===== src/rtl/countdown_ctrl.sv =====
// Countdown timer control FSM: MM:SS BCD value, preset keys, start/pause/stop, alarm at 00:00.
// Latency: 1 CLK cycle from a strobe sampled with CE=1 to the registered outputs.
// Backpressure: none; strobes sampled with CE=0 are dropped, never queued.
module countdown_ctrl #(
  parameter int MAX_MIN     = 99,
  parameter int ALARM_TICKS = 10
) (
  input  logic        CLK,
  input  logic        CLR,
  input  logic        CE,
  input  logic        TICK,
  input  logic        KEY_START,
  input  logic        KEY_STOP,
  input  logic        KEY_INC,
  input  logic        KEY_DEC,
  output logic [15:0] Q,
  output logic        RUN,
  output logic        ALARM,
  output logic        BLANK
);

  typedef enum logic [1:0] {
    ST_IDLE  = 2'd0,
    ST_RUN   = 2'd1,
    ST_PAUSE = 2'd2,
    ST_DONE  = 2'd3
  } state_t;

  // Minutes ceiling as two BCD digits; BCD compares like binary when digits are valid.
  localparam logic [7:0] MAX_MIN_BCD = {4'(MAX_MIN / 10), 4'(MAX_MIN % 10)};
  localparam logic [7:0] ALARM_LIM   = 8'(ALARM_TICKS);

  state_t      state_r;
  state_t      state_nxt;
  logic [15:0] q_r;
  logic [15:0] q_nxt;
  logic [15:0] preset_r;
  logic [15:0] preset_nxt;
  logic [7:0]  cnt_r;
  logic [7:0]  cnt_nxt;
  logic        blank_r;
  logic        blank_nxt;

  logic        key_stop;
  logic        key_start;
  logic        key_inc;
  logic        key_dec;
  logic        any_key;
  logic [15:0] q_inc;
  logic [15:0] q_dec;
  logic [7:0]  cnt_inc;
  logic        alarm_expire;

  // +1 s on the BCD value, saturating at MAX_MIN:59.
  function automatic logic [15:0] bcd_inc(input logic [15:0] v);
    logic [15:0] r;
    r = v;
    if (v[15:8] >= MAX_MIN_BCD && v[7:0] == 8'h59) begin
      r = v;
    end else if (v[3:0] != 4'd9) begin
      r[3:0] = v[3:0] + 4'd1;
    end else begin
      r[3:0] = 4'd0;
      if (v[7:4] != 4'd5) begin
        r[7:4] = v[7:4] + 4'd1;
      end else begin
        r[7:4] = 4'd0;
        if (v[11:8] != 4'd9) begin
          r[11:8] = v[11:8] + 4'd1;
        end else begin
          r[11:8]  = 4'd0;
          r[15:12] = v[15:12] + 4'd1;
        end
      end
    end
    return r;
  endfunction

  // -1 s on the BCD value, saturating at 00:00.
  function automatic logic [15:0] bcd_dec(input logic [15:0] v);
    logic [15:0] r;
    r = v;
    if (v == 16'h0000) begin
      r = v;
    end else if (v[3:0] != 4'd0) begin
      r[3:0] = v[3:0] - 4'd1;
    end else begin
      r[3:0] = 4'd9;
      if (v[7:4] != 4'd0) begin
        r[7:4] = v[7:4] - 4'd1;
      end else begin
        r[7:4] = 4'd5;
        if (v[11:8] != 4'd0) begin
          r[11:8] = v[11:8] - 4'd1;
        end else begin
          r[11:8]  = 4'd9;
          r[15:12] = v[15:12] - 4'd1;
        end
      end
    end
    return r;
  endfunction

  // Key priority decode: STOP > START > INC > DEC, only one key acts per cycle.
  always_comb begin
    key_stop     = KEY_STOP;
    key_start    = KEY_START & ~KEY_STOP;
    key_inc      = KEY_INC & ~KEY_START & ~KEY_STOP;
    key_dec      = KEY_DEC & ~KEY_INC & ~KEY_START & ~KEY_STOP;
    any_key      = KEY_STOP | KEY_START | KEY_INC | KEY_DEC;
    q_inc        = bcd_inc(q_r);
    q_dec        = bcd_dec(q_r);
    cnt_inc      = cnt_r + 8'd1;
    alarm_expire = TICK && (cnt_inc == ALARM_LIM);
  end

  // State register; CLR wins over CE.
  always_ff @(posedge CLK) begin
    if (CLR) begin
      state_r <= ST_IDLE;
    end else if (CE) begin
      state_r <= state_nxt;
    end
  end

  // Datapath registers: time value, preset, alarm counter and blink phase.
  always_ff @(posedge CLK) begin
    if (CLR) begin
      q_r      <= 16'h0000;
      preset_r <= 16'h0000;
      cnt_r    <= 8'd0;
      blank_r  <= 1'b0;
    end else if (CE) begin
      q_r      <= q_nxt;
      preset_r <= preset_nxt;
      cnt_r    <= cnt_nxt;
      blank_r  <= blank_nxt;
    end
  end

  // Next-state logic. In RUN, INC/DEC are ignored and do not block a TICK.
  always_comb begin
    state_nxt = state_r;
    case (state_r)
      ST_IDLE: begin
        if (key_start && q_r != 16'h0000) state_nxt = ST_RUN;
      end
      ST_RUN: begin
        if (key_stop)                            state_nxt = ST_IDLE;
        else if (key_start)                      state_nxt = ST_PAUSE;
        else if (TICK && q_dec == 16'h0000)      state_nxt = ST_DONE;
      end
      ST_PAUSE: begin
        if (key_stop)       state_nxt = ST_IDLE;
        else if (key_start) state_nxt = ST_RUN;
      end
      ST_DONE: begin
        if (any_key || alarm_expire) state_nxt = ST_IDLE;
      end
      default: state_nxt = ST_IDLE;
    endcase
  end

  // Output/datapath logic: next value of Q, preset, alarm counter and BLANK.
  always_comb begin
    q_nxt      = q_r;
    preset_nxt = preset_r;
    cnt_nxt    = cnt_r;
    blank_nxt  = blank_r;
    case (state_r)
      ST_IDLE: begin
        blank_nxt = 1'b0;
        if (key_stop) begin
          q_nxt = 16'h0000;
        end else if (key_start) begin
          if (q_r != 16'h0000) preset_nxt = q_r;
        end else if (key_inc) begin
          q_nxt = q_inc;
        end else if (key_dec) begin
          q_nxt = q_dec;
        end
      end
      ST_RUN: begin
        if (key_stop) begin
          q_nxt = preset_r;
        end else if (key_start) begin
          q_nxt = q_r;
        end else if (TICK) begin
          q_nxt = q_dec;
          if (q_dec == 16'h0000) begin
            cnt_nxt   = 8'd0;
            blank_nxt = 1'b0;
          end
        end
      end
      ST_PAUSE: begin
        if (key_stop) q_nxt = preset_r;
      end
      ST_DONE: begin
        // A key only dismisses the alarm; its own function is not applied.
        if (any_key || alarm_expire) begin
          q_nxt     = preset_r;
          cnt_nxt   = 8'd0;
          blank_nxt = 1'b0;
        end else if (TICK) begin
          cnt_nxt   = cnt_inc;
          blank_nxt = ~blank_r;
        end
      end
      default: begin
        blank_nxt = 1'b0;
        cnt_nxt   = 8'd0;
      end
    endcase
  end

  assign Q     = q_r;
  assign RUN   = (state_r == ST_RUN);
  assign ALARM = (state_r == ST_DONE);
  assign BLANK = blank_r;

endmodule


===== config.mk =====
export PLATFORM = ihp-sg13g2
export DESIGN_NAME = countdown_ctrl
export DESIGN_NICKNAME = d
export VERILOG_FILES = /design/src/rtl/countdown_ctrl.sv
export SDC_FILE = /design/constraint.sdc
export NUM_CORES = 1
export LEC_CHECK = 0
export BUFFER_PORTS_ARGS = -buffer_cell sg13g2_buf_4
export CAP_MARGIN = 20
export CORE_UTILIZATION = 60
export DETAILED_ROUTE_END_ITERATION = 8
export PLACE_DENSITY = 0.85
export SKIP_CTS_REPAIR_TIMING = 1
export SLEW_MARGIN = 20
export SYNTH_ARGS = -nofsm -noshare
export SYNTH_HDL_FRONTEND = slang
export SYNTH_SLANG_ARGS = --single-unit

===== constraint.sdc =====
create_clock -name CLK -period 1.9 [get_ports CLK]
set_clock_uncertainty 0.1 [all_clocks]
set_input_delay 0.095 -clock CLK [delete_from_list [all_inputs] [get_ports CLK]]
set_output_delay 0.095 -clock CLK [all_outputs]
set_load 0.02 [all_outputs]

# After elaboration in Yosys (flattened, before gate mapping)
# Cells that the tools add are included.
[op_classes] n_addsub=9 order_cmp=1 eq_ne=26 n_mux=46 bitwise=13 n_reduce_logical=22
[op_table] op="$mux 16" count=11
[op_table] op="$mux 8" count=8
[op_table] op="$pmux 16 s4" count=1
[op_table] op="$logic_not 16->1" count=2
[op_table] op="$mux 4" count=8
[op_table] op="$ne 4x4->1 const B" count=7
[op_table] op="$mux 12" count=2
[op_table] op="$add 4x1->4 const B" count=4
[op_table] op="$pmux 8 s2" count=1
[op_table] op="$reduce_bool 16->1" count=1
[op_table] op="$sub 4x1->4 const B" count=4
[op_table] op="$mux 2" count=7
[op_table] op="$reduce_and 7->1" count=2
[op_table] op="$ne 3x3->1 const B" count=4
[op_table] op="$reduce_bool 4->1" count=3
[op_table] op="$reduce_and 11->1" count=1
[op_table] op="$ne 2x2->1 const B" count=5
[op_table] op="$reduce_and 10->1" count=1
[op_table] op="$reduce_and 5->1" count=2
[op_table] op="$reduce_and 9->1" count=1
[op_table] op="$add 8x1->8 const B" count=1
[op_table] op="$eq 8x4->1 const B" count=1
[op_table] op="$eq 8x7->1 const B" count=1
[op_table] op="$ge 8x8->1 const B" count=1
[op_table] op="18 further kinds" count=38
[word_totals] reg_bits=43 in_bits=8 out_inout_bits=19 elab_cells=125

# Longest topological paths before layout
# Gate-level depths: netlist of run 1.
[logic_depth] word_depth=11 mapped_depth=13 mapped_depth_nobuf=8

# Least setup slack after synthesis of run 1
# Ideal clock, no wire load.
[synth_timing] kind="register to register" startpoint="reg q_r[4], in the netlist Q[4]" endpoint="reg cnt_r[5]" setup_ns=0.123 arrival_time_ns=1.446 required_ns=1.677 slack_ns=0.231 stages_incl_launch_ff=11 n_path_buf=3 synth_period_minus_slack_ns=1.669 cell_sequence="dfrbpq_1 buf_16 nor4_2 nand4_1 buf_4 a22oi_1 and4_2 a21oi_2 buf_8 nand3b_1 a21oi_1"
[synth_between] elab_chain_cells=7 elab_cells_between_ends=10 classes_between="1 x add/sub; 1 x eq/ne; 4 x mux; 4 x reduce/logical"
[synth_lines] element="start: declaration" line_no="35" source="logic [15:0] q_r;"
[synth_lines] element="start signal: assignment" line_no="134" source="q_r <= q_nxt;"
[synth_lines] element="$sub 4x1->4 / $reduce_bool 4->1 (equally long branches)" line_no="90, 89"
[synth_lines] element="$mux 4 / $mux 8 (equally long branches)" line_no="89" source="if (v[7:4] != 4'd0) begin"
[synth_lines] element="$mux 12" line_no="85" source="end else if (v[3:0] != 4'd0) begin"
[synth_lines] element="$mux 16 *" line_no="83" source="if (v == 16'h0000) begin"
[synth_lines] element="$logic_not 16->1 *" line_no="190" source="if (q_dec == 16'h0000) begin"
[synth_lines] element="$ne 2x1->1 (no source line) *"
[synth_lines] element="$reduce_and 7->1 (no source line) *"
[synth_lines] element="end signal: assignment" line_no="136" source="cnt_r <= cnt_nxt;"
[synth_lines] element="end: declaration" line_no="39" source="logic [7:0] cnt_r;"
# Every way passes the cells marked *; elsewhere a longest branch is shown, timed or not.
# A chain may end at the register's enable or synchronous reset.

# Worst setup path after layout of run 1
[layout_timing] startpoint="reg q_r[1], in the netlist Q[1]" endpoint="reg cnt_r[2]"
[layout_between] elab_chain_cells=6 elab_cells_between_ends=9 classes_between="1 x add/sub; 1 x eq/ne; 3 x mux; 4 x reduce/logical"
[layout_lines] element="$sub 4x1->4 / $reduce_bool 4->1 (equally long branches)" line_no="86, 85"
[layout_lines] element="$mux 4 / $mux 12 (equally long branches)" line_no="85"
[layout_lines] element="$mux 16 *" line_no="83"
[layout_lines] element="$logic_not 16->1 *" line_no="190"
[layout_lines] element="$ne 2x1->1 (no source line) *"
[layout_lines] element="$reduce_and 7->1 (no source line) *"
# Marked as above.

==> flow_summary_export.csv, run 1 <==
group,metric,value,unit
worst_setup_path,arrival,1.82,ns
timing,maxSlewViolCount,0,
clocking,cts_buffers,9,
min_path,min_from,"KEY_STOP",
clocking,clock_latency,0.23,ns
detailed_routing,drc_errors,0,
worst_setup_path,cp.required,1.91,ns
logic_synthesis,syn_inst,452,
pwr,switching_share,0.2157,
pwr,powerDensity,288.7,mW/mm2
worst_setup_path,path_max_fanout,7,
die,start_util,0.6192,
logic_synthesis,yosysWarnings,1,
die,tapCellCount,0,
pwr,switchingPower,423.0,uW
die,die_width,135.9,um
grt,grtUsagemetal4,0.005114,
clocking,clk_path_buf_depth,2,
detailed_routing,detail_route.wirelength,12920,um
outcome,outcome,"finished clean",
logic_synthesis,ys_top_cells_by_area,"dfrbpq_1 (35%), nand2_1 (7.5%), a21oi_1 (7.3%)",
logic_synthesis,synth_common_cells,"nand2_1 (63), a21oi_1 (49), dfrbpq_1 (43)",
logic_synthesis,synth_seq_cells,43,
grt,grt_usage,0.09804,
grt,metal3_usage,0.1461,
run,drv_cap,0,
pwr,power_frac_seq,0.634,
clocking,root_buffer,"buf_4",
die,dieHeight,135.9,um
grt,gr-usage-metal2,0.2544,
grt,grt_pass1_vias,3335,
pwr,p_int,1537,uW
die,io_pins,27,
detailed_routing,metal4_length,1090,um
die,rows,26,
detailed_routing,viasPerCell,6.518,
timing,drv_fanout,0,
logic_synthesis,yosys.area.top_type,"dfrbpq_1",
clocking,clock_sinks,43,
clocking,htree_num_levels,3,
logic_synthesis,yosysTopAreaCellShare,0.3451,
grt,antenna_found_initial,0,
final_layout,diodes,0,
worst_setup_path,cp-start-kind,"register",
grt,grt_max_degree,9,
min_path,hold_class,"input port to register",
die,die_area,0.01846,mm2
pwr,clkPwrFrac,0.208,
pwr,vdd.ir_drop.worst,5.440,mV
detailed_routing,vias,3546,
place,routabilityCongestion,0.5679,
place,dp_hpwl,10060,um
worst_setup_path,r2r-start,"Q[1]$_SDFFE_PP0P_",
logic_synthesis,ys_seq_area_frac,0.3451,
timing,hold_viol,0,
clocking,cts_tree,"built",
logic_synthesis,yosysMostFrequentCell,"nand2_1",
grt,busiest_layer,"Metal2",
die,core,0.009859,mm2
worst_setup_path,crit_path_end_kind,"register",
logic_synthesis,synth_area,0.006105,mm2
worst_setup_path,startpoint,"Q[1]$_SDFFE_PP0P_",
place,port_buffers,26,
timing,slew_headroom,0.8323,
logic_synthesis,synth_cell_type_count,34,
worst_setup_path,worst-setup-path-type,"register to register",
pwr,p_leak,0.2192,uW
timing,period_share,0.9511,
detailed_routing,metal2_length,6387,um
pwr,fin_total_pwr,1961,uW
grt,grt_pass1_wl,20620,um
detailed_routing,drt_iter0_markers,433,
grt,grt_overflow,0,
pwr,pwr-share-comb,0.158,
timing,fin_hold_ws,0.01674,ns
final_layout,final_nets,549,
timing,post-route-min-period,1.807,ns
final_layout,area_delta_synth_final,11.23,%
final_layout,drive_above_1_share,0.09191,
timing,fmax,553.3,MHz
logic_synthesis,synth_flop_cell,"dfrbpq_1",
logic_synthesis,syn_avg_cell_area,13.51,um2
detailed_routing,wl_metal3,5385,um
detailed_routing,drt_first_pass_iters,4,
timing,worstMarginPinSlew,0.4204,ns
timing,finalSetupViolCount,0,
detailed_routing,final_antenna_net_count,0,
detailed_routing,wire_per_inst,23.74,um
clocking,path_clk_slew,0.05,ns
[per-layer routing]
layer   vias up  part of all wire
Metal1     1739                 -
Metal2     1580              0.49
Metal3      219              0.42
Metal4        8             0.084
Metal5        -            0.0039
[cell families (layout without fill, tap and decap cells)]
group	after synthesis	count (layout)	share of synthesized area
AO/OA/AOI/OAI	124	124	0.2044
XOR/XNOR	8	8	0.01902
buffers and inverters	69	119	0.1168
flip-flops	43	43	0.3451
multiplexers	8	8	0.02378
other	1	43	0.001189
AND/OR/NAND/NOR	199	199	0.2898
[cells in the final DEF, fill, tap and decap left out, drive strengths merged, types with 5 or more instances in the layout]
master,synthesis,layout
buf,49,93
nand2,63,63
a21oi,50,50
tiehi,1,43
dfrbpq,43,43
o21ai,37,37
nor2,35,35
inv,20,25
nand2b,20,20
a22oi,18,18
nor3,17,17
nand3,13,13
nor4,11,11
a21o,10,10
a221oi,9,9
nand4,9,9
and2,9,9
mux2,8,8
nor2b,7,7
xnor2,6,6
or4,5,5
[critical path: stages (launching register included)]
cell      delay (ns)
dfrbpq_1        0.23
nor4_2          0.19
buf_2           0.15
nand4_1         0.19
a22oi_1         0.12
and4_2          0.23
a21oi_2         0.13
buf_2           0.13
o21ai_1         0.15
a21oi_1         0.09
[power groups by stage]
| stage | combinational [uW] | clock (uW) | sequential, uW |
|---|---|---|---|
| after floorplan | 240 | 0 | 1260 |
| after global placement | 284 | 0 | 1260 |
| after detailed placement | 290 | 0 | 1260 |
| after CTS | 292 | 416 | 1240 |
| after global routing | 338 | 451 | 1240 |
| final | 310 | 408 | 1240 |
[through the flow]
step	setup TNS, ns	utilization	instances	setup WS [ns]	cell area, um2
6_report	0	0.6888	544	0.09282	6791
5_1_grt	-0.004417	0.6888	544	-0.004417	6791
4_1_cts	0	0.6802	535	0.03045	6706
3_5_place_dp	0	0.6642	521	0.04638	6548
3_3_place_gp	0	0.6642	521	0.2044	6548
2_1_floorplan	0	-	494	0.2307	6410
[sequential cells by signal, summed over array words and instances (netlist names)]
register,cells
state_r,2
cnt_r,8
preset_r,16
BLANK,1
Q,16
[final timing paths]
check,endpoint,slack [ns],cells after the start
setup / recovery,cnt_r[2]$_SDFFE_PP0P_,0.09,9
hold / removal,state_r[0]$_SDFFE_PP0P_,0.02,3
setup reg to reg,cnt_r[2]$_SDFFE_PP0P_,0.09,9
hold reg to reg,BLANK$_SDFFE_PP0P_,0.20,1
[area by class of cell]
class	instances	area, um2
Multi-Input combinational cell	339	3279
Inverter	20	108.9
Sequential cell	43	2108
Tie cell	43	312.1
Timing Repair Buffer	85	825.6
Clock inverter	5	27.22
Clock buffer	9	130.6
Fill cell	522	3068
(Power assumes the default switching activity.)
==> run 2, diff against run 1 <==
--- a/config.mk
+++ b/config.mk
@@ -9,5 +9,6 @@
 export CAP_MARGIN = 20
-export CORE_UTILIZATION = 60
+export CORE_UTILIZATION = 45
 export DETAILED_ROUTE_END_ITERATION = 8
-export PLACE_DENSITY = 0.85
+export HOLD_SLACK_MARGIN = 0.12
+export PLACE_DENSITY = 0.67
 export SKIP_CTS_REPAIR_TIMING = 1
--- a/constraint.sdc
+++ b/constraint.sdc
@@ -4,2 +4,2 @@
 set_output_delay 0.095 -clock CLK [all_outputs]
-set_load 0.02 [all_outputs]
+set_load 0.05 [all_outputs]
==> run 2 against run 1 <==
Via count fell by 4.5%. First-iteration DRC count fell by 40%. Maximum frequency rose by 2.4%. Final cell count rose by 0.37%. Power rose by 0.40%. Routed wire length fell by 3.8%. Register-to-register slack improved by 0.04 ns. Combinational power rose by 3%. Cell area rose by 0.59%. Sequential share of layout area fell by 0.21 points. Largest power group unchanged.
==> flow_summary_export.csv, run 2 (synthesis gave the netlist of run 1 again) <==
group,metric,value,unit
detailed_routing,detail_route.wirelength,12430,um
clocking,clock_sinks,43,
worst_setup_path,arrival,1.77,ns
die,start_util,0.4635,
grt,grt_max_degree,9,
clocking,clk_path_buf_depth,2,
worst_setup_path,path_max_fanout,7,
worst_setup_path,crit_chain,"nor4_2 > buf_2 > nand4_1 > a22oi_1 > and4_2 > a21oi_2 > buf_2 > nand3b_1 > a21oi_1",
final_layout,drive_above_1_share,0.09524,
timing,fmax,566.6,MHz
worst_setup_path,cp_slowest_stage_delay,0.23,ns
final_layout,multi_input_area,0.003284,mm2
grt,grt_usage,0.07413,
clocking,clock_latency,0.24,ns
outcome,outcome,"finished clean",
detailed_routing,drc_errors,0,
clocking,cts_tree,"built",
grt,grt_pass1_wl,20200,um
die,tapCellCount,0,
timing,grt_setup_unrepaired,"false",
timing,period_share,0.9289,
clocking,root_buffer,"buf_4",
die,io_pins,27,
worst_setup_path,crit_top_cell,"buf_2",
final_layout,ff_latch_area,0.002107,mm2
detailed_routing,drt_iter0_markers,260,
place,dp_hpwl,9711,um
detailed_routing,vias,3386,
final_layout,area_delta_synth_final,11.89,%
timing,fin_hold_ws,0.1482,ns
detailed_routing,drt_first_pass_iters,5,
timing,finalSetupViolCount,0,
die,core,0.01317,mm2
worst_setup_path,cp.required,1.91,ns
final_layout,mostFrequentLayoutCell,"nand2_1",
grt,grt_pass1_vias,3268,
place,port_buffers,26,
grt,antenna_found_initial,0,
timing,hold_viol,0,
pwr,vdd.ir_drop.worst,7.664,mV
timing,maxSlewViolCount,0,
pwr,fin_total_pwr,1968,uW
pwr,p_leak,0.4184,uW
timing,worstMarginPinSlew,0.3687,ns
timing,slew_headroom,0.8530,
worst_setup_path,path_buf_inv,2,
grt,grt_overflow,0,
timing,timing.setup.tns,0,ns
detailed_routing,wire_per_inst,22.76,um
final_layout,diodes,0,
final_layout,final_util,0.5186,
worst_setup_path,crit_family,"simple AND/OR/NAND/NOR gates",
die,dieHeight,151.5,um
die,die_area,0.02295,mm2
worst_setup_path,crit_path_end_kind,"register",
clocking,path_clk_slew,0.06,ns
pwr,powerDensity,288.1,mW/mm2
worst_setup_path,worst-setup-path-type,"register to register",
min_path,hold_class,"input port to register",
final_layout,final_nets,551,
worst_setup_path,cp_slowest_cell,"dfrbpq_1",
place,routabilityCongestion,0.4911,
detailed_routing,final_antenna_net_count,0,
worst_setup_path,cp-start-kind,"register",
detailed_routing,viasPerCell,6.201,
final_layout,mostFrequentLayoutCells,"nand2_1 (63), buf_1 (50), a21oi_1 (48), dfrbpq_1 (43), tiehi (43)",
final_layout,fill_cells,802,
die,die_width,151.5,um
clocking,cts_buffers,9,
die,rows,30,
clocking,htree_num_levels,3,
timing,drv_fanout,0,
timing,post-route-min-period,1.765,ns
run,drv_cap,0,
run 2: through the flow:
stage | setup slack, ns | cell area [um2] | std cells
6_report | 0.1350 | 6831 | 546
5_1_grt | 0.01737 | 6831 | 546
4_1_cts | 0.06877 | 6731 | 538
3_5_place_dp | 0.08546 | 6574 | 524
3_3_place_gp | 0.1177 | 6574 | 524
2_1_floorplan | 0.1356 | 6410 | 494
run 2: metal layers:
metal | up-vias | global-route usage | wire [um]
Metal4 | 4 | 0.0003943 | 667
Metal1 | 1732 | - | -
Metal5 | - | 0 | 10
Metal3 | 139 | 0.1171 | 5540
Metal2 | 1511 | 0.1875 | 6211
run 2: final cells by class:
| cell class | count | area share |
|---|---|---|
| multi-input cells | 339 | 0.4807 |
| flip-flops and latches | 43 | 0.3084 |
| repair buffers | 87 | 0.1262 |
| tie cells | 43 | 0.04568 |
| clock buffers | 9 | 0.01912 |
| inverters | 20 | 0.01594 |
| clock inverters | 5 | 0.003984 |
run 2: worst paths after layout:
| kind | startpoint | end | slack [ns] | cells past startpoint |
|---|---|---|---|---|
| setup / recovery | Q[2]$_SDFFE_PP0P_ | cnt_r[5]$_SDFFE_PP0P_ | 0.14 | 9 |
| hold / removal | KEY_START | state_r[1]$_SDFFE_PP0P_ | 0.15 | 4 |
| setup reg to reg | Q[2]$_SDFFE_PP0P_ | cnt_r[5]$_SDFFE_PP0P_ | 0.14 | 9 |
| hold reg to reg | preset_r[13]$_SDFFE_PP0P_ | preset_r[13]$_SDFFE_PP0P_ | 0.20 | 2 |
run 2: power breakdown:
part	switching (uW)	internal, uW
clock	225	182
combinational	196	124
sequential	8.08	1230
total	429	1540
run 2: worst min-delay path, delay by kind of cell:
| family | cells | cell delay, ns |
|---|---|---|
| simple gates | 1 | 0.08 |
| compound gates | 1 | 0.07 |
| buf+inv | 2 | 0.20 |
